===== src/rtl/svc_soc_io_pkg.sv =====
// svc_soc_io_pkg: register offsets, STATUS/CTRL bit positions and TX FSM states for the SoC I/O UART scheduler
package svc_soc_io_pkg;
  localparam logic [3:0] OFF_DATA = 4'h0;
  localparam logic [3:0] OFF_STATUS = 4'h4;
  localparam logic [3:0] OFF_CTRL = 4'h8;
  localparam int ST_FULL = 0;
  localparam int ST_EMPTY = 1;
  localparam int ST_BUSY = 2;
  localparam int ST_OVF = 3;
  localparam int ST_COUNT = 8;
  localparam int CTRL_EN = 0;
  localparam int CTRL_FLUSH = 1;
  localparam int CTRL_IRQ_EN = 2;
  typedef enum logic {S_IDLE = 1'b0, S_SEND = 1'b1} tx_state_e;
endpackage


===== src/rtl/svc_sync_fifo.sv =====
// svc_sync_fifo: sync FIFO (clk, rst, push/wdata in, pop/rdata head out, flush, count/full/empty); push while full only lands with a pop, flush wins
module svc_sync_fifo #(
  parameter int DEPTH = 16,
  parameter int W = 8
) (
  input  logic                         clk,
  input  logic                         rst,
  input  logic                         push,
  input  logic [W-1:0]                 wdata,
  input  logic                         pop,
  input  logic                         flush,
  output logic [W-1:0]                 rdata,
  output logic [$clog2(DEPTH+1)-1:0]   count,
  output logic                         full,
  output logic                         empty
);
  localparam int AW = $clog2(DEPTH);
  localparam int CW = $clog2(DEPTH+1);
  logic [W-1:0] mem [DEPTH];
  logic [AW-1:0] wp, rp;
  logic push_ok, pop_ok;
  assign full = count == CW'(DEPTH);
  assign empty = count == '0;
  assign rdata = mem[rp];
  assign pop_ok = pop && !empty;
  assign push_ok = push && !flush && (!full || pop_ok);
  always_ff @(posedge clk) begin
    if (rst || flush) begin
      wp <= '0;
      rp <= '0;
      count <= '0;
    end else begin
      wp <= push_ok ? wp + 1'b1 : wp;
      rp <= pop_ok ? rp + 1'b1 : rp;
      count <= count + CW'(push_ok) - CW'(pop_ok);
    end
  end
  always_ff @(posedge clk) begin
    if (push_ok) mem[wp] <= wdata;
  end
endmodule


===== src/rtl/svc_soc_uart_tx_sched.sv =====
// svc_soc_uart_tx_sched: bus-mapped UART TX scheduler (io_w*/io_r* register bus, utx_* valid/ready byte stream, irq low-water level)
module svc_soc_uart_tx_sched
  import svc_soc_io_pkg::*;
#(
  parameter logic [31:0] BASE_ADDR = 32'h8000_0100,
  parameter int FIFO_DEPTH = 16,
  parameter int LOW_WATER = 4
) (
  input  logic        clk,
  input  logic        rst,
  input  logic        io_wen,
  input  logic [31:0] io_waddr,
  input  logic [31:0] io_wdata,
  input  logic [3:0]  io_wstrb,
  input  logic        io_ren,
  input  logic [31:0] io_raddr,
  output logic [31:0] io_rdata,
  output logic        utx_valid,
  output logic [7:0]  utx_data,
  input  logic        utx_ready,
  output logic        irq
);
  localparam int CW = $clog2(FIFO_DEPTH+1);
  if (FIFO_DEPTH < 2 || (FIFO_DEPTH & (FIFO_DEPTH-1)) != 0 || LOW_WATER < 0 ||
      LOW_WATER >= FIFO_DEPTH || BASE_ADDR[3:0] != 4'h0) begin : g_param_check
    $error("svc_soc_uart_tx_sched: FIFO_DEPTH must be a power of 2 >= 2, LOW_WATER < FIFO_DEPTH, BASE_ADDR 16-byte aligned");
  end
  tx_state_e state;
  logic enable, irq_en, ovf;
  logic [CW-1:0] count;
  logic full, empty, busy;
  logic [7:0] head;
  logic w_hit, r_hit, push, pop, ctrl_wr, flush, ovf_set, ovf_clr;
  logic [31:0] status, ctrl, rdata_nx;
  logic unused;
  assign unused = ^{io_wdata[31:8], io_wstrb[3:1]};
  always_comb begin
    w_hit = io_wen && io_waddr[31:4] == BASE_ADDR[31:4];
    r_hit = io_raddr[31:4] == BASE_ADDR[31:4];
    push = w_hit && io_waddr[3:0] == OFF_DATA && io_wstrb[0];
    ctrl_wr = w_hit && io_waddr[3:0] == OFF_CTRL && io_wstrb[0];
    flush = ctrl_wr && io_wdata[CTRL_FLUSH];
    ovf_clr = w_hit && io_waddr[3:0] == OFF_STATUS && io_wstrb[0] && io_wdata[ST_OVF];
    pop = state == S_IDLE && enable && !empty;
    ovf_set = push && full && !pop && !flush;
    busy = state == S_SEND || !empty;
    status = '0;
    status[ST_FULL] = full;
    status[ST_EMPTY] = empty;
    status[ST_BUSY] = busy;
    status[ST_OVF] = ovf;
    status[ST_COUNT +: 8] = 8'(count);
    ctrl = '0;
    ctrl[CTRL_EN] = enable;
    ctrl[CTRL_IRQ_EN] = irq_en;
    rdata_nx = !r_hit ? '0 : io_raddr[3:0] == OFF_STATUS ? status : io_raddr[3:0] == OFF_CTRL ? ctrl : '0;
  end
  assign irq = irq_en && count <= CW'(LOW_WATER);
  svc_sync_fifo #(.DEPTH(FIFO_DEPTH), .W(8)) u_fifo (
    .clk(clk),
    .rst(rst),
    .push(push),
    .wdata(io_wdata[7:0]),
    .pop(pop),
    .flush(flush),
    .rdata(head),
    .count(count),
    .full(full),
    .empty(empty)
  );
  always_ff @(posedge clk) begin
    if (rst) begin
      enable <= 1'b1;
      irq_en <= 1'b0;
      ovf <= 1'b0;
      io_rdata <= '0;
    end else begin
      enable <= ctrl_wr ? io_wdata[CTRL_EN] : enable;
      irq_en <= ctrl_wr ? io_wdata[CTRL_IRQ_EN] : irq_en;
      ovf <= ovf_set || (ovf && !ovf_clr);
      io_rdata <= io_ren ? rdata_nx : io_rdata;
    end
  end
  // The popped head is held in utx_data for the whole SEND; only the handshake ends it.
  always_ff @(posedge clk) begin
    if (rst) begin
      state <= S_IDLE;
      utx_valid <= 1'b0;
      utx_data <= '0;
    end else if (state == S_IDLE) begin
      state <= pop ? S_SEND : S_IDLE;
      utx_valid <= pop;
      utx_data <= pop ? head : utx_data;
    end else if (utx_ready) begin
      state <= S_IDLE;
      utx_valid <= 1'b0;
    end
  end
endmodule

===== config.mk =====
export PLATFORM = ihp-sg13g2
export DESIGN_NAME = svc_soc_uart_tx_sched
export DESIGN_NICKNAME = d
export VERILOG_FILES = /design/src/rtl/svc_soc_io_pkg.sv /design/src/rtl/svc_sync_fifo.sv /design/src/rtl/svc_soc_uart_tx_sched.sv
export SDC_FILE = /design/constraint.sdc
export NUM_CORES = 1
export LEC_CHECK = 0
export ABC_AREA = 1
export BUFFER_PORTS_ARGS = -buffer_cell sg13g2_buf_2
export CORE_MARGIN = 20
export CORE_UTILIZATION = 45
export DETAILED_ROUTE_END_ITERATION = 8
export GPL_ROUTABILITY_DRIVEN = 0
export PLACE_DENSITY = 0.63
export SETUP_SLACK_MARGIN = 0.5
export SYNTH_ARGS = -nofsm -noshare
export SYNTH_HDL_FRONTEND = slang
export SYNTH_SLANG_ARGS = --single-unit

===== constraint.sdc =====
create_clock -name clk -period 1.6 [get_ports clk]
set_input_delay 0.08 -clock clk [delete_from_list [all_inputs] [get_ports clk]]
set_output_delay 0.08 -clock clk [all_outputs]
set_load 0.005 [all_outputs]

==> reports/metrics.csv, run 1 <==
metric,value,unit
WL/cell,25.6,um
Core Box Area,0.0321,mm^2
Routed Antenna Nets,0,
setup violators final,0,
register area share after synthesis,54.2,%
post-synth cell types,32,
Worst Setup EP,u_fifo.count[3]$_SDFF_PP0_,
Setup crit start,u_fifo.count[0]$_SDFF_PP0_,
Worst slew margin,89.5,%
initial antenna violation count,0,
Clock transition at path regs,0.03,ns
Max Slew Vio Count,0,
Comb power frac,22.7,%
Worst setup SP type,flip-flop,
Peak supply drop,0.00970,V
yosys warns,1,
Port Buffer Count,96,
initial core utilization,45.9,%
CP required,1.84,ns
crit-path max FO,3,
clock sink count,163,
row count,47,
predominant post-synthesis flop cell,dfrbpq_1,
Syn Inst Count,945,
Crit Path Category,reg2reg,
CTS tree,done,
total leakage power,840,nW
overall global routing resource usage,9.39,%
number of DRC markers in iteration 0,359,
Post-Route Skew,0.0323,ns
Max Cap Violations,0,
die height,221,um
via count,7548,
Tap Count,0,
status,finished with violations,
synthesis-to-layout area growth,44.3,%
"Clk Latency, worst-skew pair",0.39,ns
clock share of power,32.9,%
vias in the first global route,7500,
Int Pwr,10.3,mW
hpwl dp,25.0,mm
Root Driver,buf_8,
DIE AREA,0.0488,mm^2
Final WS setup,0.202,ns
Worst R2R Path Depth,10,
# DRC,0,
Post-synth top cells,"187 x nand2_1, 163 x dfrbpq_1, 152 x o21ai_1, 80 x nand3_1, 60 x buf_1",
Total Nets Final,1485,
antenna cells,0,
largest net degree at the start of global routing,17,
R2R Setup Slk,0.20,ns
Reg power frac,44.4,%
worst slew pin tran,0.264,ns
reg2reg start,u_fifo.count[0]$_SDFF_PP0_,
PD cells,620,mW/mm^2
Syn Area/Cell,15.6,um^2
Syn Std Cell Area,0.0147,mm^2
post-synth top area cell,dfrbpq_1,
Fill cells,1576,
Net Sw Frac,22.2,%
Reg-to-Reg End,u_fifo.count[3]$_SDFF_PP0_,
GRT overflow,0,
final hold vios,0,
max-fanout violation count,1,
top-count cell post-synth,nand2_1,
Max clock buf depth,3,
FMAX,0.715,GHz
Area contributors post-synth,"dfrbpq_1 54%, o21ai_1 9.4%, nand2_1 9.2%",
Critical Path End Type,flip-flop,
Net Sw Power,2.92,mW
CTS buffer count,49,
Hold WC Path Type,in2reg,
H-tree levels,5,
violated checks,fanout limit,
arrival time worst endpoint,1.64,ns
layout cell share with drive strength beyond 1,28.9,%
DRT Pass-1 Iters,5,
routed wire length,35.3,mm
Period minus WS final,1.40,ns
Place WS,0.0867,ns
top cell type's share of synthesized area,54.2,%
DIE WIDTH,221,um
final worst-path cycle share,87.4,%
number of I/O pins,147,
number of synthesized register bits,163,
RSZ-0062 raised after global routing,true,
Final TNS setup,0,ns
first-pass GRT wire length,51.9,mm
Via density,5.46,
==> power by group through the flow <==
stage	registers, mW	clock network [mW]	logic (mW)
after floorplan	5.86	0	1.21
after global placement	5.89	0	1.77
after detailed placement	5.90	0	1.78
after CTS	5.85	4.35	2.45
after global routing	5.87	4.58	3.22
final	5.86	4.33	2.99
==> registers in the layout, summed over array words and instances (netlist names) <==
register and count:
u_fifo.wp 4, ovf 1, u_fifo.count 5, state 1, utx_valid 1, u_fifo.rp 4
utx_data 8, io_rdata 9, enable 1, irq_en 1, u_fifo.mem 128
==> worst min-delay path by stage <==
stage | start | end | slack (ns) | cells after the start
floorplan | io_wdata[2] | irq_en$_SDFFE_PP0P_ | 0.19 | 2
global placement | rst | state$_SDFF_PP0_ | 0.24 | 2
detailed placement | rst | state$_SDFF_PP0_ | 0.25 | 2
CTS | io_raddr[8] | io_rdata[1]$_SDFFE_PP0P_ | 0.01 | 5
global route | io_wdata[5] | u_fifo.mem[2][5]$_DFFE_PP_ | 0.04 | 4
finish | io_raddr[8] | io_rdata[1]$_SDFFE_PP0P_ | 0.04 | 5
==> layout make-up <==
| class | instances | area [um^2] | area share [%] |
|---|---|---|---|
| tie cells | 186 | 1350 | 6.35 |
| flip-flops and latches | 163 | 8000 | 37.7 |
| clock inverters | 3 | 16.3 | 0.0769 |
| multi-input cells | 664 | 6210 | 29.2 |
| inverters | 37 | 252 | 1.19 |
| repair buffers | 279 | 3910 | 18.4 |
| clock buffers | 50 | 1510 | 7.11 |
==> placed cells by master, fill, tap and decap left out, drive strengths merged, types with 5 or more instances in the layout <==
master	instances
inv	40
and2	5
tiehi	163
a22oi	9
a21oi	48
nor4	6
xnor2	5
nand2b	54
dlygate4sd3	17
a221oi	10
nor2	54
buf	312
nor2b	10
nand2	210
dfrbpq	163
tielo	23
nand3	80
nor3	9
o21ai	152
==> critical path, cell delays in order, from the launching register on <==
cell and delay, ns:
dfrbpq_2 0.19, nor2_2 0.08, nand4_1 0.16, buf_1 0.12, nand3b_1 0.07, xnor2_1 0.12
nand3_1 0.17, buf_1 0.11, o21ai_1 0.10, xnor2_1 0.11, nor2_1 0.04
==> stage by stage <==
step                util, %  cell area (um^2)  hold WS (ns)  std cells  total power, mW
global route           66.3             21200        0.0381       1382             13.7
global placement       53.2             17000         0.245       1244             7.66
detailed placement     53.2             17000         0.249       1244             7.68
finish                 66.3             21200        0.0410       1382             13.2
floorplan                 -             16100         0.189       1129             7.07
CTS                    63.5             20400        0.0122       1351             12.7
==> what timing repair did <==
item,in CTS,in global routing
setup endpoints to repair,151,154
gates resized for setup,203,97
pin swaps,39,49
setup buffers,39,29
gates cloned,0,0
hold buffers,15,2
endpoints found under the hold margin,16,9
==> per-layer routing <==
metal / routed length, um / global-route usage (%)
Metal2: 19100 / 23.5
Metal3: 15100 / 14.8
Metal4: 1080 / 0.236
Metal5: 12 / 0
==> cells by family (layout without fill, tap and decap cells) <==
| kind of cell | count (synthesis) | after routing | share of synthesized area (%) |
|---|---|---|---|
| AND/OR/NAND/NOR | 438 | 438 | 25.1 |
| XOR/XNOR | 7 | 7 | 0.690 |
| other | 2 | 186 | 0.0986 |
| flip-flops | 163 | 163 | 54.2 |
| AO/OA/AOI/OAI | 219 | 219 | 14.0 |
| buffers and inverters | 116 | 369 | 5.95 |
(Power assumes the default switching activity.)
==> run 2, diff against run 1 <==
Settings changed: BUFFER_PORTS_ARGS -buffer_cell sg13g2_buf_2 to unset, CTS_BUF_LIST set to sg13g2_buf_8, DONT_BUFFER_PORTS set to 1, PLACE_DENSITY 0.63 to 0.58, RECOVER_POWER set to 50.
==> run 2 against run 1 <==
Compared with the run above:
- the flow still finishes with violations (fanout limit)
- clock power decreased by 19%
- via count shrank 8.3%
- worst setup slack improved by 0.027 ns
- largest cell class unchanged
- sequential share of layout area up 3.7 points
- count of clock-buffer cells in the layout down 1
- combinational power fell by 19%
- highest routed layer is now Metal4
- sequential power about the same
- die area did not move
- register-to-register slack improved by 0.03 ns
- power down 11%
==> reports/metrics.csv, run 2 (same netlist as run 1, synthesis figures left out) <==
metric,value,unit
status,finished with violations,
violated checks,fanout limit,
max incr delay on CP,0.19,ns
Crit Path Category,reg2reg,
Worst setup SP type,flip-flop,
# DRC,0,
Worst slew margin,86.7,%
cell family with most CP delay,simple AND/OR/NAND/NOR gates,
total leakage power,909,nW
Max Cap Violations,0,
Power Total,11.8,mW
placed cells,1142,
CP most frequent cell,nand2_2,
Final TNS setup,0,ns
RSZ-0062 raised after global routing,true,
Max Slew Vio Count,0,
number of I/O pins,147,
FMAX,0.729,GHz
initial core utilization,45.9,%
number of flip-flops under the largest register name,128,
Port Buffer Count,0,
PD cells,610,mW/mm^2
synthesis-to-layout area growth,31.2,%
slowest CP cell,dfrbpq_1,
die height,221,um
Core Box Area,0.0321,mm^2
CP required,1.77,ns
arrival time worst endpoint,1.54,ns
Root Driver,buf_8,
Via density,5.45,
setup violators final,0,
WL/cell,24.8,um
largest reg by FF count,u_fifo.mem,
CTS buffer count,49,
routed wire length,31.6,mm
hold_sp,io_wdata[4],
max-fanout violation count,2,
first-pass GRT wire length,47.7,mm
crit path buf inv count,3,
"commonest non-fill, non-tap cell in the layout",tiehi,
Critical Path End Type,flip-flop,
"Clk Latency, worst-skew pair",0.31,ns
Top Registers,"u_fifo.mem (128), io_rdata (9), utx_data (8)",
largest net degree at the start of global routing,18,
vias in the first global route,7110,
Peak supply drop,0.00955,V
DRT Pass-1 Iters,4,
via count,6924,
final worst-path cycle share,85.7,%
hpwl dp,23.3,mm
DIE AREA,0.0488,mm^2
Hold WC Path Type,in2reg,
post-route insts no fill,1271,
crit-path max FO,5,
final hold vios,0,
"Core Util, Final",60.3,%
clock sink count,163,
Setup crit start,u_fifo.count[0]$_SDFF_PP0_,
crit-path cells,nor2_1 > nand4_1 > nand2_2 > nand2_2 > nor2b_1 > inv_4 > nor3_2 > buf_8 > nand2_2 > buf_2 > o21ai_1,
Post-Route Skew,0.00698,ns
DIE WIDTH,221,um
Routed Antenna Nets,0,
initial antenna violation count,0,
GRT overflow,0,
antenna cells,0,
row count,47,
layout cell share with drive strength beyond 1,18.3,%
overall global routing resource usage,8.52,%
H-tree levels,5,
CTS tree,done,
Tap Count,0,
reg2reg start,u_fifo.count[0]$_SDFF_PP0_,
Total Nets Final,1374,
number of DRC markers in iteration 0,333,
Max clock buf depth,3,
Period minus WS final,1.37,ns
worst slew pin tran,0.333,ns
Clock transition at path regs,0.03,ns
most frequent cells in the layout,"163 x tiehi, 158 x dfrbpq_1, 154 x nand2_1, 152 x o21ai_1, 91 x buf_8",
## run 2: metrics by stage
stage,setup slack [ns],instance area (um^2),hold WS (ns)
6_report,0.228,19300,0.0242
5_1_grt,0.0940,19300,0.0179
4_1_cts,0.252,18200,-0.178
3_5_place_dp,0.0729,16200,0.148
3_3_place_gp,0.0986,16200,0.146
2_1_floorplan,0.276,16100,0.189
## run 2: cell type report
cell class / instances / area (um^2)
timing repair buffer: 168 / 2520
clock buffer: 49 / 1160
fill: 1724 / 12700
tie: 186 / 1350
inverter: 37 / 236
clock inverter: 4 / 21.8
multi-input combinational: 664 / 6040
sequential: 163 / 7990
## run 2: final timing paths
kind	to	slack (ns)	cells after the start
setup / recovery	u_fifo.mem[12][1]$_DFFE_PP_	0.23	11
hold / removal	u_fifo.mem[3][4]$_DFFE_PP_	0.02	2
setup reg to reg	u_fifo.mem[12][1]$_DFFE_PP_	0.23	11
hold reg to reg	u_fifo.mem[4][1]$_DFFE_PP_	0.28	2
## run 2: where the power goes
group	internal (mW)	total, mW	switching, mW
Combinational	1.12	2.42	1.30
Sequential	5.76	5.88	0.115
Clock	2.25	3.49	1.24
## run 2: timing repair
item | in CTS | in global routing
hold endpoints to repair | 36 | 17
hold buffers | 12 | 5
setup buffers | 28 | 30
gates cloned | 0 | 0
resized for setup | 81 | 150
setup endpoints to repair | 151 | 159
pin swaps | 18 | 39
## run 2: routing by layer
metal	track usage (%)	vias to the layer above	share of wire (%)	routed length, um
Metal5	0	-	0	0
Metal4	0	0	1.8	561
Metal2	20.6	3077	52	16400
Metal3	14.2	106	46	14600
Metal1	-	3741	-	-
==> run 3, diff against run 2 <==
Settings changed: CELL_PAD_IN_SITES_DETAIL_PLACEMENT set to 0, CELL_PAD_IN_SITES_GLOBAL_PLACEMENT set to 1, PLACE_DENSITY 0.58 to 0.72.
==> run 3 against run 2 <==
Compared with the run above:
- the flow still finishes with violations (fanout limit)
- flip-flop and latch count did not move
- routed wire length rose by 6.5%
- non-clock buffer count rose by 9
- clock power barely moved
- maximum frequency fell by 4.0%
- utilization fell by 0.28 points
- critical path type unchanged
- critical endpoint is now u_fifo.count[4]$_SDFF_PP0_
- largest power group unchanged
- highest routed layer unchanged
==> reports/metrics.csv, run 3 (same netlist as run 1, synthesis figures left out) <==
metric,value,unit
arrival time worst endpoint,1.60,ns
"Clk Latency, worst-skew pair",0.31,ns
Period minus WS final,1.43,ns
WL/cell,26.2,um
CP required,1.77,ns
Metal2 Wirelength,17.7,mm
worst slew pin tran,0.334,ns
Max clock buf depth,3,
DRT Pass-1 Iters,4,
Setup crit start,u_fifo.count[1]$_SDFF_PP0_,
Hold WS,0.0357,ns
final hold vios,0,
Root Driver,buf_8,
initial antenna violation count,0,
number of I/O pins,147,
layout cell share with drive strength beyond 1,18.0,%
Reg power frac,49.1,%
number of DRC markers in iteration 0,306,
routed wire length,33.6,mm
Top Registers,"u_fifo.mem (128), io_rdata (9), utx_data (8)",
violated checks,fanout limit,
Core Box Area,0.0321,mm^2
clock sink count,163,
crit-path cells,nor2_2 > buf_1 > inv_2 > nor4_1 > nand2_2 > nor2b_2 > buf_2 > nand3_1 > nand2_2 > nand3_1 > nand3_1 > a21oi_1,
vias in the first global route,7246,
GRT overflow,0,
Worst setup SP type,flip-flop,
reg2reg start,u_fifo.count[1]$_SDFF_PP0_,
Hold WC Path Type,in2reg,
"commonest non-fill, non-tap cell in the layout",nand2_1,
CTS tree,done,
RSZ-0062 raised after global routing,true,
synthesis-to-layout area growth,30.6,%
FMAX,0.700,GHz
Post-Route Skew,0.0125,ns
Worst slew margin,86.7,%
hold_sp,io_waddr[2],
Via density,5.50,
initial core utilization,45.9,%
Peak supply drop,0.0116,V
Routed Antenna Nets,0,
hpwl dp,24.3,mm
Power Total,11.9,mW
number of flip-flops under the largest register name,128,
first-pass GRT wire length,50.2,mm
cell family with most CP delay,simple AND/OR/NAND/NOR gates,
setup violators final,0,
Clock transition at path regs,0.03,ns
max-fanout violation count,1,
Crit Path Category,reg2reg,
CP most frequent cell,nand3_1,
Int Pwr,9.23,mW
# DRC,0,
Net Sw Power,2.71,mW
Critical Path End Type,flip-flop,
Fill cells,1746,
antenna cells,0,
Final TNS setup,0,ns
overall global routing resource usage,9.08,%
crit-path max FO,4,
status,finished with violations,
Metal3 WL,15.0,mm
total leakage power,912,nW
PD cells,621,mW/mm^2
Comb power frac,21.7,%
most frequent cells in the layout,"166 x nand2_1, 163 x tiehi, 156 x dfrbpq_1, 152 x o21ai_1, 91 x buf_8",
largest net degree at the start of global routing,18,
Port Buffer Count,0,
largest reg by FF count,u_fifo.mem,
die height,221,um
Place WS,0.000583,ns
final worst-path cycle share,89.3,%
Total Nets Final,1383,
clock share of power,29.1,%
Metal4 WL,859,um
Net Sw Frac,22.7,%
Max Cap Violations,0,
CTS buffer count,49,
Max Slew Vio Count,0,
Tap Count,0,
H-tree levels,5,
slowest CP cell,nor4_1,
crit path buf inv count,3,
max incr delay on CP,0.20,ns
Final WS setup,0.171,ns
DIE AREA,0.0488,mm^2
row count,47,
via count,7044,
DIE WIDTH,221,um
top sig layer,Metal4,
## run 3: power by group through the flow
| stage | logic [mW] | clock network (mW) | registers, mW |
|---|---|---|---|
| after floorplan | 1.21 | 0 | 5.86 |
| after global placement | 1.69 | 0 | 5.92 |
| after detailed placement | 1.69 | 0 | 5.92 |
| after CTS | 2.29 | 3.51 | 5.88 |
| after global routing | 2.85 | 3.69 | 5.89 |
| final | 2.60 | 3.48 | 5.87 |
## run 3: what timing repair did
action                                  CTS  global route
setup buffers                            43            21
pin swaps                                36            38
endpoints found under the hold margin    30             0
resized for setup                       148            62
endpoints found under the setup margin  149           158
gates cloned                              0             0
hold buffers                             12             0
## run 3: worst min-delay path, cell delays in order
cell	delay, ns
nor2_1	0.04
and2_1	0.09
nand3_1	0.04
a21oi_1	0.05
## run 3: routing by layer
metal,up-vias,GRT usage [%]
Metal4,0,0.173
Metal3,108,14.7
Metal2,3179,22.3
Metal5,-,0
Metal1,3757,-
## run 3: per-stage QoR
| step | utilization (%) | std cells | instance area (um^2) |
|---|---|---|---|
| final | 60.0 | 1280 | 19200 |
| after detailed placement | 50.6 | 1147 | 16200 |
| after floorplan | - | 1129 | 16100 |
| after global routing | 60.0 | 1280 | 19200 |
| after CTS | 58.4 | 1255 | 18700 |
| after global placement | 50.6 | 1147 | 16200 |
## run 3: final timing paths
check	to	slack [ns]	depth (start not counted)
worst max-delay path	u_fifo.count[4]$_SDFF_PP0_	0.17	12
worst min-delay path	ovf$_SDFF_PP0_	0.04	4
worst max register to register	u_fifo.count[4]$_SDFF_PP0_	0.17	12
worst min register to register	u_fifo.mem[12][0]$_DFFE_PP_	0.28	2
## run 3: final cells by class
class	count	area (um^2)	share of cell area (%)
sequential	163	8000	41.6
multi-input combinational	664	6000	31.2
timing repair buffer	177	2460	12.8
tie	186	1350	7.02
clock buffer	49	1160	6.01
inverter	37	243	1.26
clock inverter	4	21.8	0.113
